## config.mk

```make
export PLATFORM = ihp-sg13g2
export DESIGN_NAME = filter_p2s
export DESIGN_NICKNAME = d
export VERILOG_FILES = /design/src/rtl/filter_pkg.sv /design/src/rtl/filter_word_fifo.sv /design/src/rtl/filter_p2s.sv
export SDC_FILE = /design/constraint.sdc
export NUM_CORES = 1
export LEC_CHECK = 0
export BUFFER_PORTS_ARGS = -buffer_cell sg13g2_buf_2
export CORE_MARGIN = 25
export CORE_UTILIZATION = 54
export CTS_CLUSTER_SIZE = 8
export DETAILED_ROUTE_END_ITERATION = 7
export GPL_ROUTABILITY_DRIVEN = 0
export PLACE_DENSITY = 0.89
export SLEW_MARGIN = 20
export SYNTH_ARGS = -nofsm -noshare
export SYNTH_HDL_FRONTEND = slang
export SYNTH_HIERARCHICAL = 1
export SYNTH_SLANG_ARGS = --single-unit
```

## constraint.sdc

```tcl
create_clock -name CLK -period 1.4 [get_ports CLK]
set_input_delay 0.14 -clock CLK [delete_from_list [all_inputs] [get_ports CLK]]
set_output_delay 0.14 -clock CLK [all_outputs]
set_load 0.02 [all_outputs]
```

## src/rtl/filter_pkg.sv

```systemverilog
// Shared constants and types for the 3-parallel FIR filter and its serialiser.
package filter_pkg;

    localparam int unsigned NB  = 8;        // sample width
    localparam int unsigned NP  = 3;        // samples per parallel word
    localparam int unsigned WW  = NP * NB;  // parallel word width
    localparam int unsigned PHW = 2;        // phase counter width

    typedef logic [PHW-1:0] phase_t;

    localparam phase_t PH_FIRST = 2'd0;
    localparam phase_t PH_LAST  = 2'd2;

    // Parallel word layout: newest sample in the top bits.
    typedef struct packed {
        logic [NB-1:0] s2;
        logic [NB-1:0] s1;
        logic [NB-1:0] s0;
    } word_t;

endpackage

```

## src/rtl/filter_word_fifo.sv

```systemverilog
// Synchronous word FIFO with push/pop, occupancy count and full/empty flags.
module filter_word_fifo #(
    parameter int unsigned W     = 24,
    parameter int unsigned DEPTH = 4
) (
    input  logic         clk,
    input  logic         rst,
    input  logic         push,
    input  logic         pop,
    input  logic [W-1:0] wdata,
    output logic [W-1:0] rdata,
    output logic         full,
    output logic         empty,
    output logic [$clog2(DEPTH+1)-1:0] count
);

    localparam int unsigned PW = $clog2(DEPTH);
    localparam int unsigned CW = $clog2(DEPTH+1);

    logic [W-1:0]  mem_q [DEPTH];
    logic [PW-1:0] wr_ptr_q, wr_ptr_d;
    logic [PW-1:0] rd_ptr_q, rd_ptr_d;
    logic [CW-1:0] count_q, count_d;

    // Pointer and occupancy update; pointers wrap naturally (DEPTH is a power of 2).
    always_comb begin
        wr_ptr_d = wr_ptr_q;
        rd_ptr_d = rd_ptr_q;
        count_d  = count_q;
        if (push) wr_ptr_d = wr_ptr_q + PW'(1);
        if (pop)  rd_ptr_d = rd_ptr_q + PW'(1);
        case ({push, pop})
            2'b10:   count_d = count_q + CW'(1);
            2'b01:   count_d = count_q - CW'(1);
            default: count_d = count_q;
        endcase
    end

    // Pointer/count registers with synchronous reset.
    always_ff @(posedge clk) begin
        if (rst) begin
            wr_ptr_q <= '0;
            rd_ptr_q <= '0;
            count_q  <= '0;
        end else begin
            wr_ptr_q <= wr_ptr_d;
            rd_ptr_q <= rd_ptr_d;
            count_q  <= count_d;
        end
    end

    // Storage array; contents need no reset since count gates visibility.
    always_ff @(posedge clk) begin
        if (push) mem_q[wr_ptr_q] <= wdata;
    end

    assign rdata = mem_q[rd_ptr_q];
    assign full  = (count_q == CW'(DEPTH));
    assign empty = (count_q == '0);
    assign count = count_q;

endmodule

```

## src/rtl/filter_p2s.sv

```systemverilog
// Re-serialises 3-sample filter words into a one-sample-per-cycle ready/valid stream.
module filter_p2s
    import filter_pkg::*;
#(
    parameter int unsigned NB    = filter_pkg::NB,
    parameter int unsigned DEPTH = 4
) (
    input  logic          CLK,
    input  logic          RST,
    input  logic [NB-1:0] DIN0,
    input  logic [NB-1:0] DIN1,
    input  logic [NB-1:0] DIN2,
    input  logic          VIN,
    input  logic          READY_OUT,
    output logic [NB-1:0] DOUT,
    output logic          VOUT,
    output logic          FULL,
    output logic          OVF,
    input  logic          CLR_OVF
);

    localparam int unsigned WWL = NP * NB;
    localparam int unsigned CW  = $clog2(DEPTH+1);

    logic [WWL-1:0] head;
    logic           fifo_full;
    logic           fifo_empty;
    logic [CW-1:0]  fifo_count;
    logic           push;
    logic           pop;
    logic           load;
    logic [NB-1:0]  sample_c;

    phase_t        phase_q, phase_d;
    logic [NB-1:0] dout_q,  dout_d;
    logic          vout_q,  vout_d;
    logic          ovf_q,   ovf_d;

    // Full decision uses the registered count, so a same-cycle pop never rescues a write.
    assign push = VIN && !fifo_full;
    assign load = (!vout_q || READY_OUT) && !fifo_empty;
    assign pop  = load && (phase_q == PH_LAST);

    filter_word_fifo #(
        .W     (WWL),
        .DEPTH (DEPTH)
    ) u_fifo (
        .clk   (CLK),
        .rst   (RST),
        .push  (push),
        .pop   (pop),
        .wdata ({DIN2, DIN1, DIN0}),
        .rdata (head),
        .full  (fifo_full),
        .empty (fifo_empty),
        .count (fifo_count)
    );

    // Pick the head sample addressed by the current phase.
    always_comb begin
        sample_c = head[NB-1:0];
        case (phase_q)
            2'd0:    sample_c = head[NB-1:0];
            2'd1:    sample_c = head[2*NB-1:NB];
            default: sample_c = head[3*NB-1:2*NB];
        endcase
    end

    // Next-state for phase, output register and sticky overflow.
    always_comb begin
        phase_d = phase_q;
        dout_d  = dout_q;
        vout_d  = vout_q;
        ovf_d   = ovf_q;
        if (load) begin
            dout_d  = sample_c;
            vout_d  = 1'b1;
            phase_d = (phase_q == PH_LAST) ? PH_FIRST : phase_q + PHW'(1);
        end else if (vout_q && READY_OUT) begin
            vout_d = 1'b0;
        end
        if (VIN && fifo_full) begin
            ovf_d = 1'b1;
        end else if (CLR_OVF) begin
            ovf_d = 1'b0;
        end
    end

    // State registers with synchronous reset; reset also abandons a partly sent word.
    always_ff @(posedge CLK) begin
        if (RST) begin
            phase_q <= PH_FIRST;
            dout_q  <= '0;
            vout_q  <= 1'b0;
            ovf_q   <= 1'b0;
        end else begin
            phase_q <= phase_d;
            dout_q  <= dout_d;
            vout_q  <= vout_d;
            ovf_q   <= ovf_d;
        end
    end

    assign DOUT = dout_q;
    assign VOUT = vout_q;
    assign FULL = fifo_full;
    assign OVF  = ovf_q;

    logic unused_ok;
    assign unused_ok = ^fifo_count;

endmodule

```

Word-level counts from Yosys, hierarchy flattened
Memories as Yosys holds them, arrays and structs flattened. A register that Yosys moved wholly into a read port is not among the register bits.
Index checks and enable logic that the tools add are counted.
{"block": "totals", "register_bits": 19, "n_memories": 1, "ramBits": 96, "word_cells": 43, "in_bits": 29, "output_inout_bits": 11}
{"memory": "u_fifo.mem_q", "words": 4, "width": 24, "read_ports": 1, "rd_clocked_by_memory_dff": 1, "wr": 1, "line": "filter_word_fifo.sv:20", "rtl": "logic [W-1:0] mem_q [DEPTH];"}
{"block": "classes", "mux": 11, "n_reduce_logical": 14, "n_eq_ne": 5, "addsub": 5}
{"op": "case mux 8 bit (2 select lines)", "n": 1}
{"op": "adder 2 x 1 -> 2 bit, second input constant", "n": 3}
{"op": "two-way mux 1 bit", "n": 6}
{"op": "two-way mux 2 bit", "n": 3}
{"op": "case mux 3 bit (2 select lines)", "n": 1}
{"op": "nonzero test 2 bit", "n": 3}
{"op": "logical AND 1 bit", "n": 5}
{"op": "== test 2 x 1 -> 1 bit, second input constant", "n": 2}
{"op": "== test 2 bit, second input constant", "n": 2}
{"op": "adder 3 x 1 -> 3 bit, second input constant", "n": 1}
{"op": "== test 3 bit, second input constant", "n": 1}
{"op": "logical NOT 1 bit", "n": 3}
{"op": "logical NOT 3 bit", "n": 1}
{"op": "subtractor 3 x 1 -> 3 bit, second input constant", "n": 1}
{"op": "logical NOT 2 bit", "n": 1}
{"op": "logical OR 1 bit", "n": 1}

Logic depth before layout (Yosys ltp)
Gate-level depths: netlist of the first run.
{"block": "depth", "word_depth": 6, "depth_mapped": 8, "ltp_nobuf": 6}

Cells and area by module
Netlist of the first run, hierarchy kept.
{"module": "filter_word_fifo", "seq_area_each_um2": 5143.8, "area_per_inst_um2": 8446.0, "cells_each": 278, "instances": 1}
{"module": "filter_p2s", "seq_area_each_um2": 587.9, "area_per_inst_um2": 1469.6, "cells_each": 94, "instances": 1}

Worst setup path after synthesis of the first run
OpenSTA, ideal clock, no wires.
{"block": "synth_path", "path_kind": "reg-to-reg", "start": "reg u_fifo.count_q[0], in the netlist u_fifo/count[0]", "end": "mem u_fifo.mem_q[0][0]", "arrival_time_ps": 1225, "setup_time_ps": 122, "period_less_slack_ps": 1346, "required_time_ps": 1278, "slack_ps": 54, "path_stages_with_launch": 9, "path_cell_list": "dfrbpq_1 > nor2_1 > and2_1 > nor2b_1 > buf_16 > inv_8 > nor3_2 > buf_8 > mux2_1"}
{"block": "synth_between", "elab_chain_len": 5}
{"item": "from (decl)", "line": "filter_word_fifo.sv:23", "rtl": "logic [CW-1:0] count_q, count_d;"}
{"item": "from (signal assigned)", "line": "filter_word_fifo.sv:48", "rtl": "count_q <= count_d;"}
{"item": "== test 3 bit", "line": "filter_word_fifo.sv:58", "rtl": "assign full = (count_q == CW'(DEPTH));"}
{"item": "named net FULL", "line": "filter_p2s.sv:17", "rtl": "output logic FULL,"}
{"item": "logical NOT 1 bit", "line": "filter_p2s.sv:40", "rtl": "assign push = VIN && !fifo_full;"}
{"item": "logical AND 1 bit", "line": "filter_p2s.sv:40"}
{"item": "named net push", "line": "filter_p2s.sv:29", "rtl": "logic push;"}
{"item": "two-way mux 1 bit", "line": "filter_word_fifo.sv:54", "rtl": "if (push) mem_q[wr_ptr_q] <= wdata;"}
{"item": "two-way mux 1 bit (not written as such)", "line": "filter_word_fifo.sv:54"}
{"item": "to (decl)", "line": "filter_word_fifo.sv:20"}
The timed path passes the listed nets, and every way through them passes these cells.

==> results.json, run 1 <==
{
  "antenna_found_initial": 0,
  "status": "complete, but fails checks",
  "cts_buffers": 49,
  "nFillCells": 690,
  "dp_hpwl_microns": 12100,
  "synthSimpleGateAreaFrac": 0.0598,
  "hold_path.class": "in2reg",
  "tap_cells": 0,
  "yosysWarnings": 4,
  "max_slew_margin": 0.885,
  "h-tree-depth": 5,
  "grtUsagemetal3": 0.107,
  "drtAntennaViolNets": 0,
  "ios": 40,
  "path_clk_slew_ps": 40,
  "max_stage_delay_ps": 300,
  "multi_input_area_sq_um": 3760,
  "pwr_density_cell_nw_per_um2": 838,
  "port_buffers": 39,
  "grt_pass1_wl_microns": 28300,
  "crit_type": "reg2reg",
  "grt_max_degree": 17,
  "wl_per_cell_microns": 30.4,
  "synth.avg_cell_area_sq_um": 26.7,
  "dieWidth_microns": 186,
  "pwr-share-seq": 0.601,
  "cts_sinks": 117,
  "violations": "max-fanout violations",
  "final_cell_mix": "dfrbpq_1, tiehi, mux2_1",
  "firstDrtPassIters": 4,
  "grt_pass1_vias": 3982,
  "start_util": 0.556,
  "viasPerCell": 5.94,
  "syn-instance-count": 372,
  "arrival_ps": 1610,
  "wirelength_microns": 19000,
  "worst_setup_path_end_kind": "flop",
  "finalCriticalPeriod_ps": 1300,
  "layout-drive-gt1-share": 0.185,
  "nNetsFinal": 646,
  "critPathLaunchType": "flop",
  "worst_path_max_delay_cell": "dfrbpq_1",
  "synth-compound-area-share": 0.0214,
  "setup_viol": 0,
  "rr_worst_depth": 5,
  "drv_fanout": 1,
  "use_metal4": 0.00790,
  "dpl.cell_count": 538,
  "maxCapViolCount": 0,
  "drc": 0,
  "pwr-share-clk": 0.266,
  "timing.hold.ws_ps": 284,
  "min_period_over_period": 0.932,
  "hold_viol_final": 0,
  "grt-busiest-layer": "Metal2",
  "drtIter0Drc": 199,
  "finClkSkew_ps": 12.6,
  "ir_drop_mv": 9.21,
  "cts_tree": "built",
  "die_h_microns": 186,
  "clock_latency_ps": 440,
  "path_cells": "buf_4, mux4_1, mux2_1, nor2_1, o21ai_1",
  "synth_cell_types": 31,
  "crit_fanout": 8,
  "power_w": 0.0105,
  "final_cells": 626,
  "muxShareOfSynthArea": 0.289,
  "grtUsageTotal": 0.0748,
  "cp.required_ps": 1700,
  "cts_setup_buffers": 0,
  "drv_slew": 0,
  "cts.path.max_buffers": 3,
  "p_leak_nw": 441,
  "diodes": 0,
  "die_area_sq_um": 34400,
  "core_sq_um": 17800,
  "synth_comb_area_leader": "multiplexers",
  "ys_seq_area_frac": 0.578,
  "min_path_cells": 3,
  "final_util": 0.702,
  "root_buffer": "buf_4",
  "grtUsagemetal2": 0.195,
  "combPwrFrac": 0.134,
  "worst_pin_slew_ps": 288,
  "intPower_w": 0.00848,
  "p_switching_w": 0.00202,
  "ys_seq_elements": 117,
  "vias": 3720,
  "rsz0062_at_grt": "no",
  "yosys.area_share.xor_xnor": 0.00878,
  "area_delta_synth_final_pct": 26.3,
  "globalRouteOverflowTotal": 0,
  "clock.fmax_mhz": 767,
  "regArea_sq_um": 5730,
  "syn_area_sq_um": 9920,
  "rows": 35,
  "switching_share": 0.192
}
path summary, 6_finish.rpt:
check / startpoint / to / slack [ps]
min: DIN2[7] / u_fifo/mem_q[1][23]$_DFFE_PP_ / 280
max reg2reg: flop / DOUT[1]$_SDFFE_PP0P_ / 100
min reg2reg: u_fifo/mem_q[1][22]$_DFFE_PP_ / u_fifo/mem_q[1][22]$_DFFE_PP_ / 320
max: flop / DOUT[1]$_SDFFE_PP0P_ / 100
metal layers:
layer / routed length (microns) / vias to the layer above
Metal5: 0 / -
Metal4: 1060 / 0
Metal3: 7530 / 103
Metal2: 10400 / 1755
Metal1: - / 1862
worst max-delay path: cells and delay by family (launching register included):
kind            cells  cell delay [ps]
simple gates        1              110
compound gates      1               90
buf+inv             1              240
flops               1              300
mux                 2              420
repair_timing:
| item | CTS | global route |
|---|---|---|
| endpoints found under the hold margin | 100 | 4 |
| hold buffers | 27 | 1 |
| setup endpoints to repair | 14 | 73 |
| pin swaps | 0 | 0 |
| gates resized for setup | 1 | 8 |
metrics by stage:
stage	setup slack (ps)	TNS, ps	area (sq um)
5_1_grt	3.62	0	12500
4_1_cts	-32.3	-266	12500
3_3_place_gp	82.3	0	11100
2_1_floorplan	53.7	0	10800
3_5_place_dp	39.1	0	11100
6_report	95.6	0	12500
area by class of cell:
class | instances | area share
clock buffers | 49 | 0.0684
flip-flops and latches | 117 | 0.458
tie cells | 117 | 0.0678
clock inverters | 11 | 0.00478
multi-input cells | 222 | 0.300
repair buffers | 106 | 0.0986
inverters | 4 | 0.00275
state kept, by name (all words and copies together) (netlist names), named ones only:
signal           count
DOUT                 8
phase_q              2
u_fifo/count         3
VOUT                 1
u_fifo/rd_ptr_q      2
u_fifo/wr_ptr_q      2
u_fifo/mem_q        96
OVF                  1
power by group through the flow:
stage	sequential [W]	clock [W]	combinational, W
floorplan	0.00618	0	0.00103
global placement	0.00627	0	0.00124
detailed placement	0.00632	0	0.00128
CTS	0.00629	0.00277	0.00136
global route	0.00638	0.00297	0.00151
finish	0.00631	0.00279	0.00140
cells in the mapped netlist:
cell      count  area [sq um]
a21oi_1       3          27.2
a22oi_1       2          21.7
and2_1        2          18.1
buf_1         6          43.5
buf_16        1          45.4
buf_2        10          90.7
buf_4         4          58.1
buf_8         6           142
dfrbpq_1    117          5730
inv_1         3          16.3
inv_8         1          18.1
mux2_1      103          1870
mux2_2        4          79.8
mux4_1       24           914
nand2_1       2          14.5
nand2b_1      1          9.07
nand3_1       1          9.07
nand3b_1      1          12.7
nand4_1       1          10.9
nor2_1       19           138
nor2_2        1          10.9
nor2b_1      21           191
nor2b_2       1          12.7
nor3_1        1          9.07
nor3_2        1          16.3
nor4_1        1          10.9
o21ai_1      18           163
or4_1         9           131
tiehi         2          14.5
xnor2_1       3          43.5
xor2_1        3          43.5
cells by family after synthesis:
family,count (synthesis)
muxes,131
and+or+nand+nor,62
buffers and inverters,31
other,2
xor gates and xnor gates,6
DFF,117
AOI/OAI and AO/OA,23
(Power assumes the default switching activity.)
==> run 2, diff against run 1 <==
--- a/config.mk
+++ b/config.mk
@@ -6,6 +6,7 @@
 export NUM_CORES = 1
 export LEC_CHECK = 0
 export BUFFER_PORTS_ARGS = -buffer_cell sg13g2_buf_2
+export CAP_MARGIN = 20
 export CORE_MARGIN = 25
 export CORE_UTILIZATION = 54
 export CTS_CLUSTER_SIZE = 8
==> constraint.sdc (replaced) <==
create_clock -name CLK -period 1.2 [get_ports CLK]
set_input_delay 0.12 -clock CLK [delete_from_list [all_inputs] [get_ports CLK]]
set_output_delay 0.12 -clock CLK [all_outputs]
set_load 0.02 [all_outputs]
==> run 2 against run 1 <==
Effect of this change: the run still ends with max-fanout violations unresolved; core utilization grew 1.7 points; wire length is 6.1% higher; die area did not move; sequential share of layout area fell by 1.0 points; combinational power up 26%; highest routed layer is now Metal5; via count rose by 3.0%; critical endpoint is now u_fifo/mem_q[3][20]$_DFFE_PP_; final cell count rose by 1.9%; clock skew increased by 6.9 ps; critical path depth increased by 3.
==> results.json, run 2 (same netlist as run 1, synthesis figures left out) <==
{
  "drtIter0Drc": 317,
  "drtAntennaViolNets": 0,
  "nFillCells": 673,
  "ir_drop_mv": 8.65,
  "post_dp_cell_area_sq_um": 11300,
  "grt-busiest-layer": "Metal2",
  "grt_max_degree": 17,
  "arrival_ps": 1490,
  "hold_viol_final": 0,
  "path_cells": "nor2_2, and2_2, nor2b_2, buf_8, nand3_1, buf_4, buf_4, mux2_1",
  "cp.required_ps": 1510,
  "drv_fanout": 1,
  "cts_tree": "built",
  "critPathLaunchType": "flop",
  "clock.fmax_mhz": 847,
  "grtUsageTotal": 0.0784,
  "layout-drive-gt1-share": 0.204,
  "maxCapViolCount": 0,
  "grt_pass1_vias": 4102,
  "rr_worst_depth": 8,
  "finClkSkew_ps": 19.5,
  "cts_sinks": 117,
  "dpl.cell_count": 544,
  "top_register": "u_fifo/mem_q",
  "worst_path_max_delay_cell": "dfrbpq_2",
  "dp_hpwl_microns": 12800,
  "start_util": 0.556,
  "nNetsFinal": 658,
  "diodes": 0,
  "rsz0062_at_grt": "yes",
  "drv_slew": 0,
  "setup_viol": 0,
  "final_cell_mix": "tiehi, dfrbpq_1, mux2_1",
  "core_sq_um": 17800,
  "worst_pin_slew_ps": 226,
  "finalCriticalPeriod_ps": 1180,
  "dieWidth_microns": 186,
  "largest_reg_flops": 96,
  "violations": "max-fanout violations",
  "wl_per_cell_microns": 31.6,
  "ios": 40,
  "port_buffers": 39,
  "crit_type": "reg2reg",
  "drc": 0,
  "grtUsagemetal3": 0.110,
  "antenna_found_initial": 0,
  "h-tree-depth": 5,
  "max_stage_delay_ps": 200,
  "min_path_cells": 3,
  "clock_latency_ps": 430,
  "area_delta_synth_final_pct": 29.4,
  "timing.hold.ws_ps": 231,
  "status": "complete, but fails checks",
  "cts_buffers": 49,
  "rows": 35,
  "die_h_microns": 186,
  "final_common_cell": "tiehi",
  "min_period_over_period": 0.983,
  "cts.path.max_buffers": 3,
  "regArea_sq_um": 5740,
  "cp_common_cell": "buf_4",
  "globalRouteOverflowTotal": 0,
  "tap_cells": 0,
  "multi_input_area_sq_um": 3780,
  "worst_setup_path_end_kind": "flop",
  "vias": 3831,
  "viasPerCell": 6.00,
  "final_cells": 638,
  "hold_path.class": "in2reg",
  "finalInstanceArea_sq_um": 12800,
  "grtUsagemetal2": 0.214,
  "grt_pass1_wl_microns": 29900,
  "root_buffer": "buf_4",
  "wirelength_microns": 20200,
  "crit_fanout": 8,
  "firstDrtPassIters": 4,
  "p_leak_nw": 429,
  "use_metal4": 0.00237,
  "path_clk_slew_ps": 40,
  "pwr_density_cell_nw_per_um2": 966,
  "die_area_sq_um": 34400,
  "max_slew_margin": 0.910
}
## run 2: cell types whose count changed in the layout (fill, tap and decap cells not counted), sizes merged
cell	delta
buf	+12
## run 2: layout make-up
class | count | share of cell area
sequential | 117 | 0.447
multi-input combinational | 222 | 0.294
timing repair buffer | 118 | 0.118
clock buffer | 49 | 0.0668
tie | 117 | 0.0662
clock inverter | 11 | 0.00467
inverter | 4 | 0.00269
## run 2: path summary, 6_finish.rpt
path / startpoint / to / slack [ps]
setup reg to reg: u_fifo/count[0]$_SDFFE_PP0P_ / u_fifo/mem_q[3][20]$_DFFE_PP_ / 20
setup / recovery: u_fifo/count[0]$_SDFFE_PP0P_ / u_fifo/mem_q[3][20]$_DFFE_PP_ / 20
hold / removal: RST / phase_q[1]$_SDFFE_PP0P_ / 230
hold reg to reg: u_fifo/mem_q[1][17]$_DFFE_PP_ / u_fifo/mem_q[1][17]$_DFFE_PP_ / 320
## run 2: worst max-delay path, delay by kind of cell, from the launching register on
family | cells | cell delay, ps
mux | 1 | 160
simple gates | 4 | 330
flops | 1 | 200
buf+inv | 3 | 360
## run 2: where the power goes
| group | switching, W | internal, W |
|---|---|---|
| logic | 0.000676 | 0.00108 |
| clock network | 0.00125 | 0.00200 |
| registers | 0.000508 | 0.00688 |
## run 2: timing repair
action,4_1_cts,5_1_grt
hold endpoints to repair,102,0
hold buffers,28,0
setup endpoints to repair,9,60
pin swaps,0,1
resized for setup,3,11
setup buffers,0,6
## run 2: metrics by stage
| step | total power (W) | setup WS (ps) | utilization | setup TNS [ps] |
|---|---|---|---|---|
| after floorplan | 0.00842 | 5.08 | - | 0 |
| after global routing | 0.0128 | -28.6 | 0.719 | -233 |
| after detailed placement | 0.00895 | -12.1 | 0.633 | -23.5 |
| after CTS | 0.0122 | 12.3 | 0.711 | 0 |
| final | 0.0124 | 20.0 | 0.719 | 0 |
| after global placement | 0.00881 | 24.4 | 0.633 | 0 |
## run 2: per-layer routing
metal | part of all wire | wire length, microns
Metal5 | 0.00089 | 18
Metal3 | 0.38 | 7720
Metal4 | 0.064 | 1280
Metal2 | 0.55 | 11100
